### src/rtl/panda_risc_v_pkg.sv
// Shared definitions for the Panda RISC-V execution units: divider FSM encoding and constants.
// Latency: n/a (types, constants and a combinational helper only).
// Backpressure: n/a.
package panda_risc_v_pkg;

    // Divider control states
    typedef enum logic [1:0] {
        DIV_IDLE = 2'd0,
        DIV_CALC = 2'd1,
        DIV_FIX  = 2'd2,
        DIV_OUT  = 2'd3
    } div_state_e;

    // One restoring step per quotient bit over the 33-bit magnitude
    localparam int DIV_ITER_N = 33;

    // RISC-V defines x/0 as all ones
    localparam logic [31:0] DIV_BY_ZERO_QUO = 32'hFFFF_FFFF;

    // Two's-complement magnitude of a 33-bit signed operand
    function automatic logic [32:0] div_abs33(input logic [32:0] v);
        return v[32] ? (~v + 33'd1) : v;
    endfunction

endpackage

### src/rtl/panda_risc_v_div.sv
// Radix-2 restoring divide/remainder unit on the dispatcher divider channel.
// Latency: 35 cycles from request handshake to result valid (1 cycle for divide-by-zero).
// Backpressure: one op in flight; result held in OUT until m_div_ready, request ready only in IDLE.
//
// Ports:
//   clk, rst                 core clock, async active-high reset
//   s_div_op_a / s_div_op_b  33-bit sign/zero-extended dividend / divisor
//   s_div_rem_sel            0 = quotient, 1 = remainder
//   s_div_rd_id              destination register, returned with the result
//   s_div_valid/s_div_ready  request handshake
//   m_div_res, m_div_rd_id   registered result and its RD index
//   m_div_valid/m_div_ready  result handshake toward write-back
module panda_risc_v_div
    import panda_risc_v_pkg::*;
(
    input  logic        clk,
    input  logic        rst,
    input  logic [32:0] s_div_op_a,
    input  logic [32:0] s_div_op_b,
    input  logic        s_div_rem_sel,
    input  logic [4:0]  s_div_rd_id,
    input  logic        s_div_valid,
    output logic        s_div_ready,
    output logic [31:0] m_div_res,
    output logic [4:0]  m_div_rd_id,
    output logic        m_div_valid,
    input  logic        m_div_ready
);

    div_state_e  state;
    div_state_e  state_nxt;

    logic [5:0]  cnt;
    logic [32:0] dvd;        // dividend magnitude, shifted out MSB first
    logic [32:0] dvsr;       // divisor magnitude
    logic [32:0] prem;       // partial remainder
    logic [31:0] quo;        // quotient bits; bit 32 of a 33-bit quotient is always 0
    logic        qsign;
    logic        rsign;
    logic        rem_sel_q;

    logic        s_hs;
    logic        m_hs;
    logic        div_zero;
    logic        last_iter;

    logic [33:0] prem_sh;
    logic [32:0] prem_diff;
    logic        step_ge;
    logic [32:0] prem_nxt;

    logic [31:0] quo_fix;
    logic [31:0] rem_fix;
    logic [31:0] fix_res;

    assign s_hs      = s_div_valid & s_div_ready;
    assign m_hs      = m_div_valid & m_div_ready;
    assign div_zero  = (s_div_op_b == 33'd0);
    assign last_iter = (cnt == 6'(DIV_ITER_N - 1));

    // Restoring step. The shifted remainder is at most 2*|b|-1, so the compare
    // needs 34 bits, but when it succeeds the difference is below |b| and fits
    // in 33 bits; the modulo-2^33 subtraction is therefore exact where it is used.
    assign prem_sh   = {prem, dvd[32]};
    assign step_ge   = (prem_sh >= {1'b0, dvsr});
    assign prem_diff = prem_sh[32:0] - dvsr;
    assign prem_nxt  = step_ge ? prem_diff : prem_sh[32:0];

    // Sign fix-up; only the low 32 bits of each negation are architecturally visible.
    // The remainder is always below |b| <= 2^32, so its low 32 bits carry the value.
    assign quo_fix = qsign ? (~quo + 32'd1) : quo;
    assign rem_fix = rsign ? (~prem[31:0] + 32'd1) : prem[31:0];
    assign fix_res = rem_sel_q ? rem_fix : quo_fix;

    // ---------------------------------------------------------------- state register
    always_ff @(posedge clk or posedge rst) begin
        if (rst) begin
            state <= DIV_IDLE;
        end else begin
            state <= state_nxt;
        end
    end

    // ---------------------------------------------------------------- next state
    always_comb begin
        state_nxt = state;
        unique case (state)
            DIV_IDLE: begin
                if (s_hs) begin
                    state_nxt = div_zero ? DIV_OUT : DIV_CALC;
                end
            end
            DIV_CALC: begin
                if (last_iter) begin
                    state_nxt = DIV_FIX;
                end
            end
            DIV_FIX: begin
                state_nxt = DIV_OUT;
            end
            DIV_OUT: begin
                if (m_hs) begin
                    state_nxt = DIV_IDLE;
                end
            end
            default: begin
                state_nxt = DIV_IDLE;
            end
        endcase
    end

    // ---------------------------------------------------------------- outputs
    // Ready is held low while reset is asserted so nothing is accepted into an aborting unit.
    always_comb begin
        s_div_ready = (state == DIV_IDLE) & ~rst;
        m_div_valid = (state == DIV_OUT);
    end

    // ---------------------------------------------------------------- datapath
    always_ff @(posedge clk or posedge rst) begin
        if (rst) begin
            cnt         <= 6'd0;
            dvd         <= 33'd0;
            dvsr        <= 33'd0;
            prem        <= 33'd0;
            quo         <= 32'd0;
            qsign       <= 1'b0;
            rsign       <= 1'b0;
            rem_sel_q   <= 1'b0;
            m_div_res   <= 32'd0;
            m_div_rd_id <= 5'd0;
        end else begin
            unique case (state)
                DIV_IDLE: begin
                    if (s_hs) begin
                        cnt         <= 6'd0;
                        dvd         <= div_abs33(s_div_op_a);
                        dvsr        <= div_abs33(s_div_op_b);
                        prem        <= 33'd0;
                        quo         <= 32'd0;
                        qsign       <= s_div_op_a[32] ^ s_div_op_b[32];
                        rsign       <= s_div_op_a[32];
                        rem_sel_q   <= s_div_rem_sel;
                        m_div_rd_id <= s_div_rd_id;
                        // Divide-by-zero skips iteration and goes straight to OUT
                        if (div_zero) begin
                            m_div_res <= s_div_rem_sel ? s_div_op_a[31:0] : DIV_BY_ZERO_QUO;
                        end
                    end
                end
                DIV_CALC: begin
                    cnt  <= cnt + 6'd1;
                    dvd  <= {dvd[31:0], 1'b0};
                    prem <= prem_nxt;
                    quo  <= {quo[30:0], step_ge};
                end
                DIV_FIX: begin
                    m_div_res <= fix_res;
                end
                DIV_OUT: begin
                    // result registers hold until the write-back handshake
                end
                default: begin
                end
            endcase
        end
    end

endmodule

### config.mk
export PLATFORM = asap7
export DESIGN_NAME = panda_risc_v_div
export DESIGN_NICKNAME = d
export VERILOG_FILES = /design/src/rtl/panda_risc_v_pkg.sv /design/src/rtl/panda_risc_v_div.sv
export SDC_FILE = /design/constraint.sdc
export NUM_CORES = 1
export LEC_CHECK = 0
export ABC_AREA = 1
export BUFFER_PORTS_ARGS = -buffer_cell BUFx2_ASAP7_75t_R
export CAP_MARGIN = 15
export CORE_ASPECT_RATIO = 0.6
export CORE_MARGIN = 0.5
export CORE_UTILIZATION = 45
export CORNER = WC
export CTS_CLUSTER_DIAMETER = 8
export DETAILED_ROUTE_END_ITERATION = 7
export SYNTH_ARGS = -nofsm -noshare
export SYNTH_HDL_FRONTEND = slang
export SYNTH_SLANG_ARGS = --single-unit
### constraint.sdc
# times in ps, capacitances in fF
create_clock -name clk -period 1937 [get_ports clk]
set_input_delay 96.85 -clock clk [delete_from_list [all_inputs] [get_ports clk]]
set_output_delay 96.85 -clock clk [all_outputs]
set_load 0.5 [all_outputs]
==> metrics.cfg, run 1 <==
[run_status]
status=completed

[grt]
grtUsagem2_pct=35.9
grt_pass1_wl_um=9430
grtUsagem4_pct=5.20
grt_max_degree=67
grt_use_m3_pct=21.1
grt_usage_pct=13.0
grt_pass1_vias=16400
gr-max-usage-layer=M2
grt_overflow=0

[floorplanning]
die_x_um=31.0
num_io_pins=115
die_y_um=19.0
initial_utilization_pct=45.6
coreArea_um2=534
row_count=66
dieArea_um2=591

[route]
num_vias=18800
route.m4.wl_um=857
wl_m2_um=2760
routed_via_density=7.77
wl_m3_um=2540
drtIter0Drc=381
drc=0
wirelength_um=6270
ant_nets=0
drt-wirelength-per-cell_um=2.59
dr.pass1.iters=4

[placement]
gp_congestion=0.613
io_buffers=114
place_hpwl_um=4900
dp_slack_ps=1217
dp_cells=2387

[synthesis]
synth_comb_area_leader=compound AO/OA/AOI/OAI gates
async_reset_ff_share_pct=100
synthSimpleGateAreaFrac_pct=24.8
synth_xor_area_share_pct=5.92
ys_ff_latch=179
ys_warn_count=1
synth-adder-area-share_pct=0.568
synth_cell_types=40
ys.flop_type=DFFASRHQNx1
synth.avg_cell_area_um2=0.120
synth_compound_area_share_pct=30.6
synthCells=2037
syn_area_um2=244
ys_seq_area_share_pct=27.8

[clock_network]
insertion_delay_ps=122
numCtsBuffers=17
cts_buffer_depth=2
htreeDepth=4
cts-root-buf=BUFx8
clock_sinks=179
path_clk_slew_ps=23
cts_tree=built

[min_path]
hold_class=in -> reg
hold_start=s_div_rd_id[2]

[final_layout]
layout-drive-gt1-share_pct=22.0
syn_to_final_growth_pct=7.99
final_cell_mix=INVx1, OAI21x1, NOR2x1, DFFASRHQNx1, TIEHIx1
insertedDiodeCount=0
stdcell_count=2420
num-nets-final=2318
final_common_cell=INVx1

[critical_path]
rr_startpoint=prem[13]$_DFFE_PP0P_
timing.critical_path.from=prem[13]$_DFFE_PP0P_
slowest_delay_ps=148
r2r_slack_ps=1196
cp.arrival_ps=824
path_max_fanout=66
endpoint_kind=flip-flop
path_buf_inv=1
cp_top_family=simple AND/OR/NAND/NOR gates
cp_cell_sequence=XNOR2x1, NAND2x1, NOR2x1, NAND2x1, NOR3x1, NAND2x1, OAI21x1, NOR2x2, BUFx5, NOR2x1, OAI21x1
path_class=reg -> reg
critPathLaunchType=flip-flop
cpMostUsedCell=NAND2x1
slowest_stage=DFFASRHQNx1
worstPathRequired_ps=2020

[timing]
slew_headroom_pct=8.96
worst_clock_skew_ps=12.0
max_clock_freq_mhz=1350
fin_ws_ps=1196
worstMarginPinSlew_ps=291
setup_tns_ps=0
rsz0062_at_grt=false
final_hold_viol_count=0
fin_crit_sh_pct=38.2
slew_violations=0
setup_viol=0
fin_crit_ps=741

[power]
power.internal_uw=453
pwr-share-seq_pct=20.0
combPwrFrac_pct=69.7
switchingPower_uw=462
clock_power_share_pct=10.3
p_leak_uw=2.46
cellPowerDensity_nw_per_um2=3490
ir_worst_vdd_mv=1.27
switching_share_pct=50.4

[run]
max-cap-violations=0

-- final timing paths --
check                      cells past startpoint                          to
max                                           11         prem[4]$_DFFE_PP0P_
min                                            2  m_div_rd_id[2]$_DFFE_PP0P_
max reg2reg                                   11         prem[4]$_DFFE_PP0P_
min reg2reg                                    1         dvd[24]$_DFFE_PP0P_
max in group asynchronous                      4         dvsr[8]$_DFFE_PP0P_
min in group asynchronous                      3         dvd[18]$_DFFE_PP0P_
-- cell type report --
class / count / area, um^2
Clock buffer: 20 / 5.89
Clock inverter: 12 / 1.37
Fill cell: 2919 / 271
Inverter: 311 / 13.9
Multi-Input combinational cell: 1411 / 151
Sequential cell: 179 / 67.9
Tap cell: 166 / 4.84
Tie cell: 179 / 7.83
Timing Repair Buffer: 142 / 10.7
-- Yosys cell counts (23+ instances only) --
| cell type | number | area share [%] |
|---|---|---|
| NOR3x1 | 23 | 1.5 |
| DFFASRHQNx1 | 179 | 28 |
| BUFx2 | 111 | 3.3 |
| OAI21x1 | 230 | 11 |
| OAI22x1 | 30 | 1.8 |
| NAND2x1 | 175 | 6.3 |
| NAND3x1 | 25 | 1.6 |
| AO21x1 | 168 | 6.0 |
| AOI21x1 | 117 | 5.6 |
| OA21x2 | 73 | 3.1 |
| AO32x1 | 43 | 2.1 |
| OR3x1 | 24 | 0.86 |
| AND3x1 | 43 | 1.5 |
| INVx1 | 301 | 5.4 |
| XOR2x2 | 60 | 3.9 |
| AND2x2 | 99 | 3.6 |
| NOR2x1 | 195 | 7.0 |
-- power by group through the flow --
stage / registers [uW] / logic (uW) / clock network, uW
floorplan: 169 / 581 / 0
global placement: 185 / 631 / 0
detailed placement: 185 / 636 / 0
CTS: 184 / 637 / 95.2
global route: 187 / 671 / 97.8
finish: 183 / 640 / 94.4
-- state kept, by name (all words and copies together), names as in the netlist, 2 cells and up --
| name | cells |
|---|---|
| m_div_rd_id | 5 |
| cnt | 6 |
| m_div_res | 32 |
| state | 2 |
| prem | 33 |
| dvd | 33 |
| quo | 32 |
| dvsr | 33 |
-- kinds of logic (layout without fill, tap and decap cells) --
| logic type | count (synthesis) | after routing |
|---|---|---|
| xor+xnor | 89 | 89 |
| buf+inv | 446 | 485 |
| other cells | 1 | 179 |
| compound gates | 680 | 680 |
| fa+ha+maj | 10 | 10 |
| simple gates | 632 | 632 |
| flops | 179 | 179 |
-- routing by layer --
metal	up-vias	share of wire, %
M7	-	0
M3	1315	41
M5	4	1.8
M4	138	14
M1	6845	-
M2	10500	44
M6	0	0.096
-- metrics by stage --
| stage | power (uW) | utilization [%] | cell area (um^2) | hold slack (ps) |
|---|---|---|---|---|
| 2_1_floorplan | 750 | - | 252 | 78.2 |
| 6_report | 917 | 49.3 | 263 | 7.12 |
| 5_1_grt | 956 | 49.3 | 263 | 2.56 |
| 4_1_cts | 916 | 49.3 | 263 | 2.17 |
| 3_5_place_dp | 821 | 47.9 | 256 | 82.1 |
| 3_3_place_gp | 816 | 47.9 | 256 | 81.4 |
-- timing repair --
| action | in CTS | in global routing |
|---|---|---|
| hold buffers | 1 | 0 |
| hold endpoints to repair | 9 | 0 |
| setup buffers | 0 | 0 |
| resized for setup | 0 | 0 |
No activity file was read; power rests on OpenSTA's default activity.
==> inputs of run 2 (changes only) <==
--- a/config.mk
+++ b/config.mk
@@ -5,7 +5,7 @@
 export SDC_FILE = /design/constraint.sdc
 export NUM_CORES = 1
 export LEC_CHECK = 0
-export ABC_AREA = 1
+export ABC_AREA = 0
 export BUFFER_PORTS_ARGS = -buffer_cell BUFx2_ASAP7_75t_R
 export CAP_MARGIN = 15
 export CORE_ASPECT_RATIO = 0.6
==> constraint.sdc (replaced) <==
# times in ps, capacitances in fF
create_clock -name clk -period 690 [get_ports clk]
set_input_delay 34.5 -clock clk [delete_from_list [all_inputs] [get_ports clk]]
set_output_delay 34.5 -clock clk [all_outputs]
set_load 0.5 [all_outputs]
==> metrics.cfg, run 2 <==
[clock_network]
insertion_delay_ps=119  ; -3 ps
cts_tree=built
path_clk_slew_ps=21  ; -2 ps
cts-root-buf=BUFx8
numCtsBuffers=17  ; unchanged
htreeDepth=4  ; unchanged
clock_sinks=179  ; unchanged
cts_buffer_depth=2  ; unchanged

[placement]
io_buffers=114  ; unchanged
gp_congestion=0.604  ; -1.5%
dp_slack_ps=-0.572  ; -1217 ps
place_hpwl_um=3950  ; -19%

[synthesis]
async_reset_ff_share_pct=100  ; unchanged
ys_top_cells_by_count=AO21x1, DFFASRHQNx1, XNOR2x2, BUFx2, INVx1
ys_warn_count=1  ; unchanged
netlist_top_cells_area=DFFASRHQNx1, XNOR2x2, AO21x1, OA21x2, BUFx2
ys.flop_type=DFFASRHQNx1
synth_most_common_cell=AO21x1
synthCells=1522  ; -25%
ys_seq_area_share_pct=32.8  ; +5.0 points
synth_cell_types=41  ; +2.5%
syn_area_um2=207  ; -15%
synth.avg_cell_area_um2=0.136  ; +13%
yosysTopAreaCell=DFFASRHQNx1
netlist.area_leader.share_pct=32.8  ; +5.0 points
ys_ff_latch=179  ; unchanged

[floorplanning]
row_count=61  ; -7.6%
dieArea_um2=505  ; -15%
initial_utilization_pct=45.5  ; -0.16 points
die_x_um=28.7  ; -7.7%
num_io_pins=115  ; unchanged
die_y_um=17.6  ; -7.5%
coreArea_um2=454  ; -15%

[power]
switching_share_pct=39.9  ; -10 points
power.internal_uw=1300  ; +190%
pwr-share-seq_pct=22.1  ; +2.1 points
clock_power_share_pct=12.0  ; +1.7 points
p_leak_uw=2.44  ; -0.77%
cellPowerDensity_nw_per_um2=8900  ; +160%
combPwrFrac_pct=65.9  ; -3.8 points
switchingPower_uw=863  ; +87%
ir_worst_vdd_mv=3.92  ; +210%
power_uw=2170  ; +140%

[timing]
slew_headroom_pct=23.3  ; +14 points
fin_crit_sh_pct=98.7  ; +60 points
worstMarginPinSlew_ps=245  ; -45.9 ps
setup_viol=0  ; unchanged
max_clock_freq_mhz=1470  ; +8.8%
worst_clock_skew_ps=12.4  ; +0.369 ps
slew_violations=0  ; unchanged
final_hold_viol_count=0  ; unchanged
fin_ws_ps=9.10  ; -1187 ps
fin_crit_ps=681  ; -60.0 ps
rsz0062_at_grt=true
fin_hold_ws_ps=5.50  ; -1.63 ps

[critical_path]
r2r_cells=11  ; unchanged
slowest_stage=DFFASRHQNx1
path_class=reg -> reg
critPathLaunchType=flip-flop
endpoint_kind=flip-flop
cp_cell_sequence=XNOR2x2, AND4x1, AND5x2, AND5x2, OAI21x1, OA211x2, OAI21x1, BUFx6f, AND2x2, XNOR2x2, AO32x1
slowest_delay_ps=106  ; -42 ps
path_max_fanout=6  ; -91%
worstPathRequired_ps=794  ; -1226 ps
cp.arrival_ps=785  ; -39 ps

[min_path]
hold_depth=4  ; +2
hold_class=in -> reg

[final_layout]
fillers=2526  ; -13%
syn_to_final_growth_pct=17.8
insertedDiodeCount=0  ; unchanged
largestRegisters=dvd (33), dvsr (33), prem (33)
final_cell_mix=BUFx2, AO21x1, DFFASRHQNx1, TIEHIx1, XNOR2x2
layout-drive-gt1-share_pct=43.3  ; +21 points
final_common_cell=BUFx2
num-nets-final=2006  ; -13%

[route]
routed_via_density=7.90  ; +1.7%
wirelength_um=5240  ; -17%
num_vias=16600  ; -12%
wl_m2_um=2240  ; -19%
drt-wirelength-per-cell_um=2.50  ; -3.6%
route.m4.wl_um=558  ; -35%
drc=0  ; unchanged
ant_nets=0  ; unchanged
dr.pass1.iters=4  ; unchanged
wl_m3_um=2350  ; -7.3%
drtIter0Drc=429  ; +13%

[grt]
grt_max_degree=64  ; -4.5%
grt_pass1_vias=14100  ; -14%
grtUsagem4_pct=3.35  ; -1.9 points
grtUsagem2_pct=32.6  ; -3.4 points
grt_usage_pct=12.3  ; -0.65 points
grt_pass1_wl_um=7750  ; -18%
grt_overflow=0  ; unchanged
gr-max-usage-layer=M2
grt_use_m3_pct=22.7  ; +1.6 points

[run_status]
status=completed

[run]
max-cap-violations=0  ; unchanged

run 2: metal layers:
metal  part of all wire [%]  vias to the layer above
M4                       11                      135
M6                        0                        0
M5                      1.5                        0
M3                       45                     1050
M2                       43                     9374
M1                        -                     5993
M7                        0                        -
run 2: final cells by class:
| class | instances | area, um^2 | area share [%] |
|---|---|---|---|
| clock buffers | 20 | 5.83 | 2.40 |
| repair buffers | 338 | 26.1 | 10.7 |
| flip-flops and latches | 179 | 67.9 | 27.9 |
| tie cells | 179 | 7.83 | 3.22 |
| well taps | 153 | 4.46 | 1.83 |
| clock inverters | 12 | 1.21 | 0.497 |
| inverters | 111 | 4.97 | 2.04 |
| multi-input cells | 1103 | 125 | 51.4 |
run 2: worst max-delay path, delay by kind of cell, from the launching register on:
family,cells,cell delay (ps)
AND/OR/NAND/NOR,4,232
AO/OA/AOI/OAI,4,155
XOR/XNOR,2,114
flip-flops,1,106
buffers and inverters,1,50
run 2: stage by stage:
step	cell area (um^2)	cells	TNS, ps	util [%]
CTS	241	2078	-4.02	53.1
detailed placement	228	1964	-0.572	50.2
finish	243	2095	0	53.6
floorplan	215	1700	0	-
global route	243	2095	-4.02	53.6
global placement	228	1964	0	50.2
run 2: final timing paths:
check | start | end | slack [ps]
worst min-delay path | s_div_op_a[27] | m_div_res[27]$_DFFE_PP0P_ | 5
worst max register to register | prem[25]$_DFFE_PP0P_ | prem[0]$_DFFE_PP0P_ | 9
worst min register to register | dvd[28]$_DFFE_PP0P_ | dvd[28]$_DFFE_PP0P_ | 80
max in group asynchronous | rst | dvsr[22]$_DFFE_PP0P_ | 510
min in group asynchronous | rst | m_div_res[1]$_DFFE_PP0P_ | 14
worst max-delay path | prem[25]$_DFFE_PP0P_ | prem[0]$_DFFE_PP0P_ | 9
run 2: repair_timing:
action                                 CTS  global route
setup endpoints to repair                4            28
gates cloned                             0             1
setup buffers                            2            14
hold buffers                            80             2
endpoints found under the hold margin  118             2
pin swaps                                0            10
run 2: logic make-up after synthesis:
| logic type | Yosys count | share of synthesized area, % |
|---|---|---|
| AOI/OAI and AO/OA | 493 | 26.3 |
| xor gates and xnor gates | 178 | 13.8 |
| adders and majority gates | 23 | 1.50 |
| buffers and inverters | 239 | 6.94 |
| DFF | 179 | 32.8 |
| other | 1 | 0.0212 |
| and+or+nand+nor | 409 | 18.6 |
run 2: power by group through the flow:
stage / Sequential, uW / Clock [uW] / Combinational (uW)
after global routing: 485 / 271 / 1490
final: 478 / 261 / 1430
after CTS: 478 / 263 / 1390
after detailed placement: 482 / 0 / 1380
after floorplan: 480 / 0 / 1180
after global placement: 481 / 0 / 1370
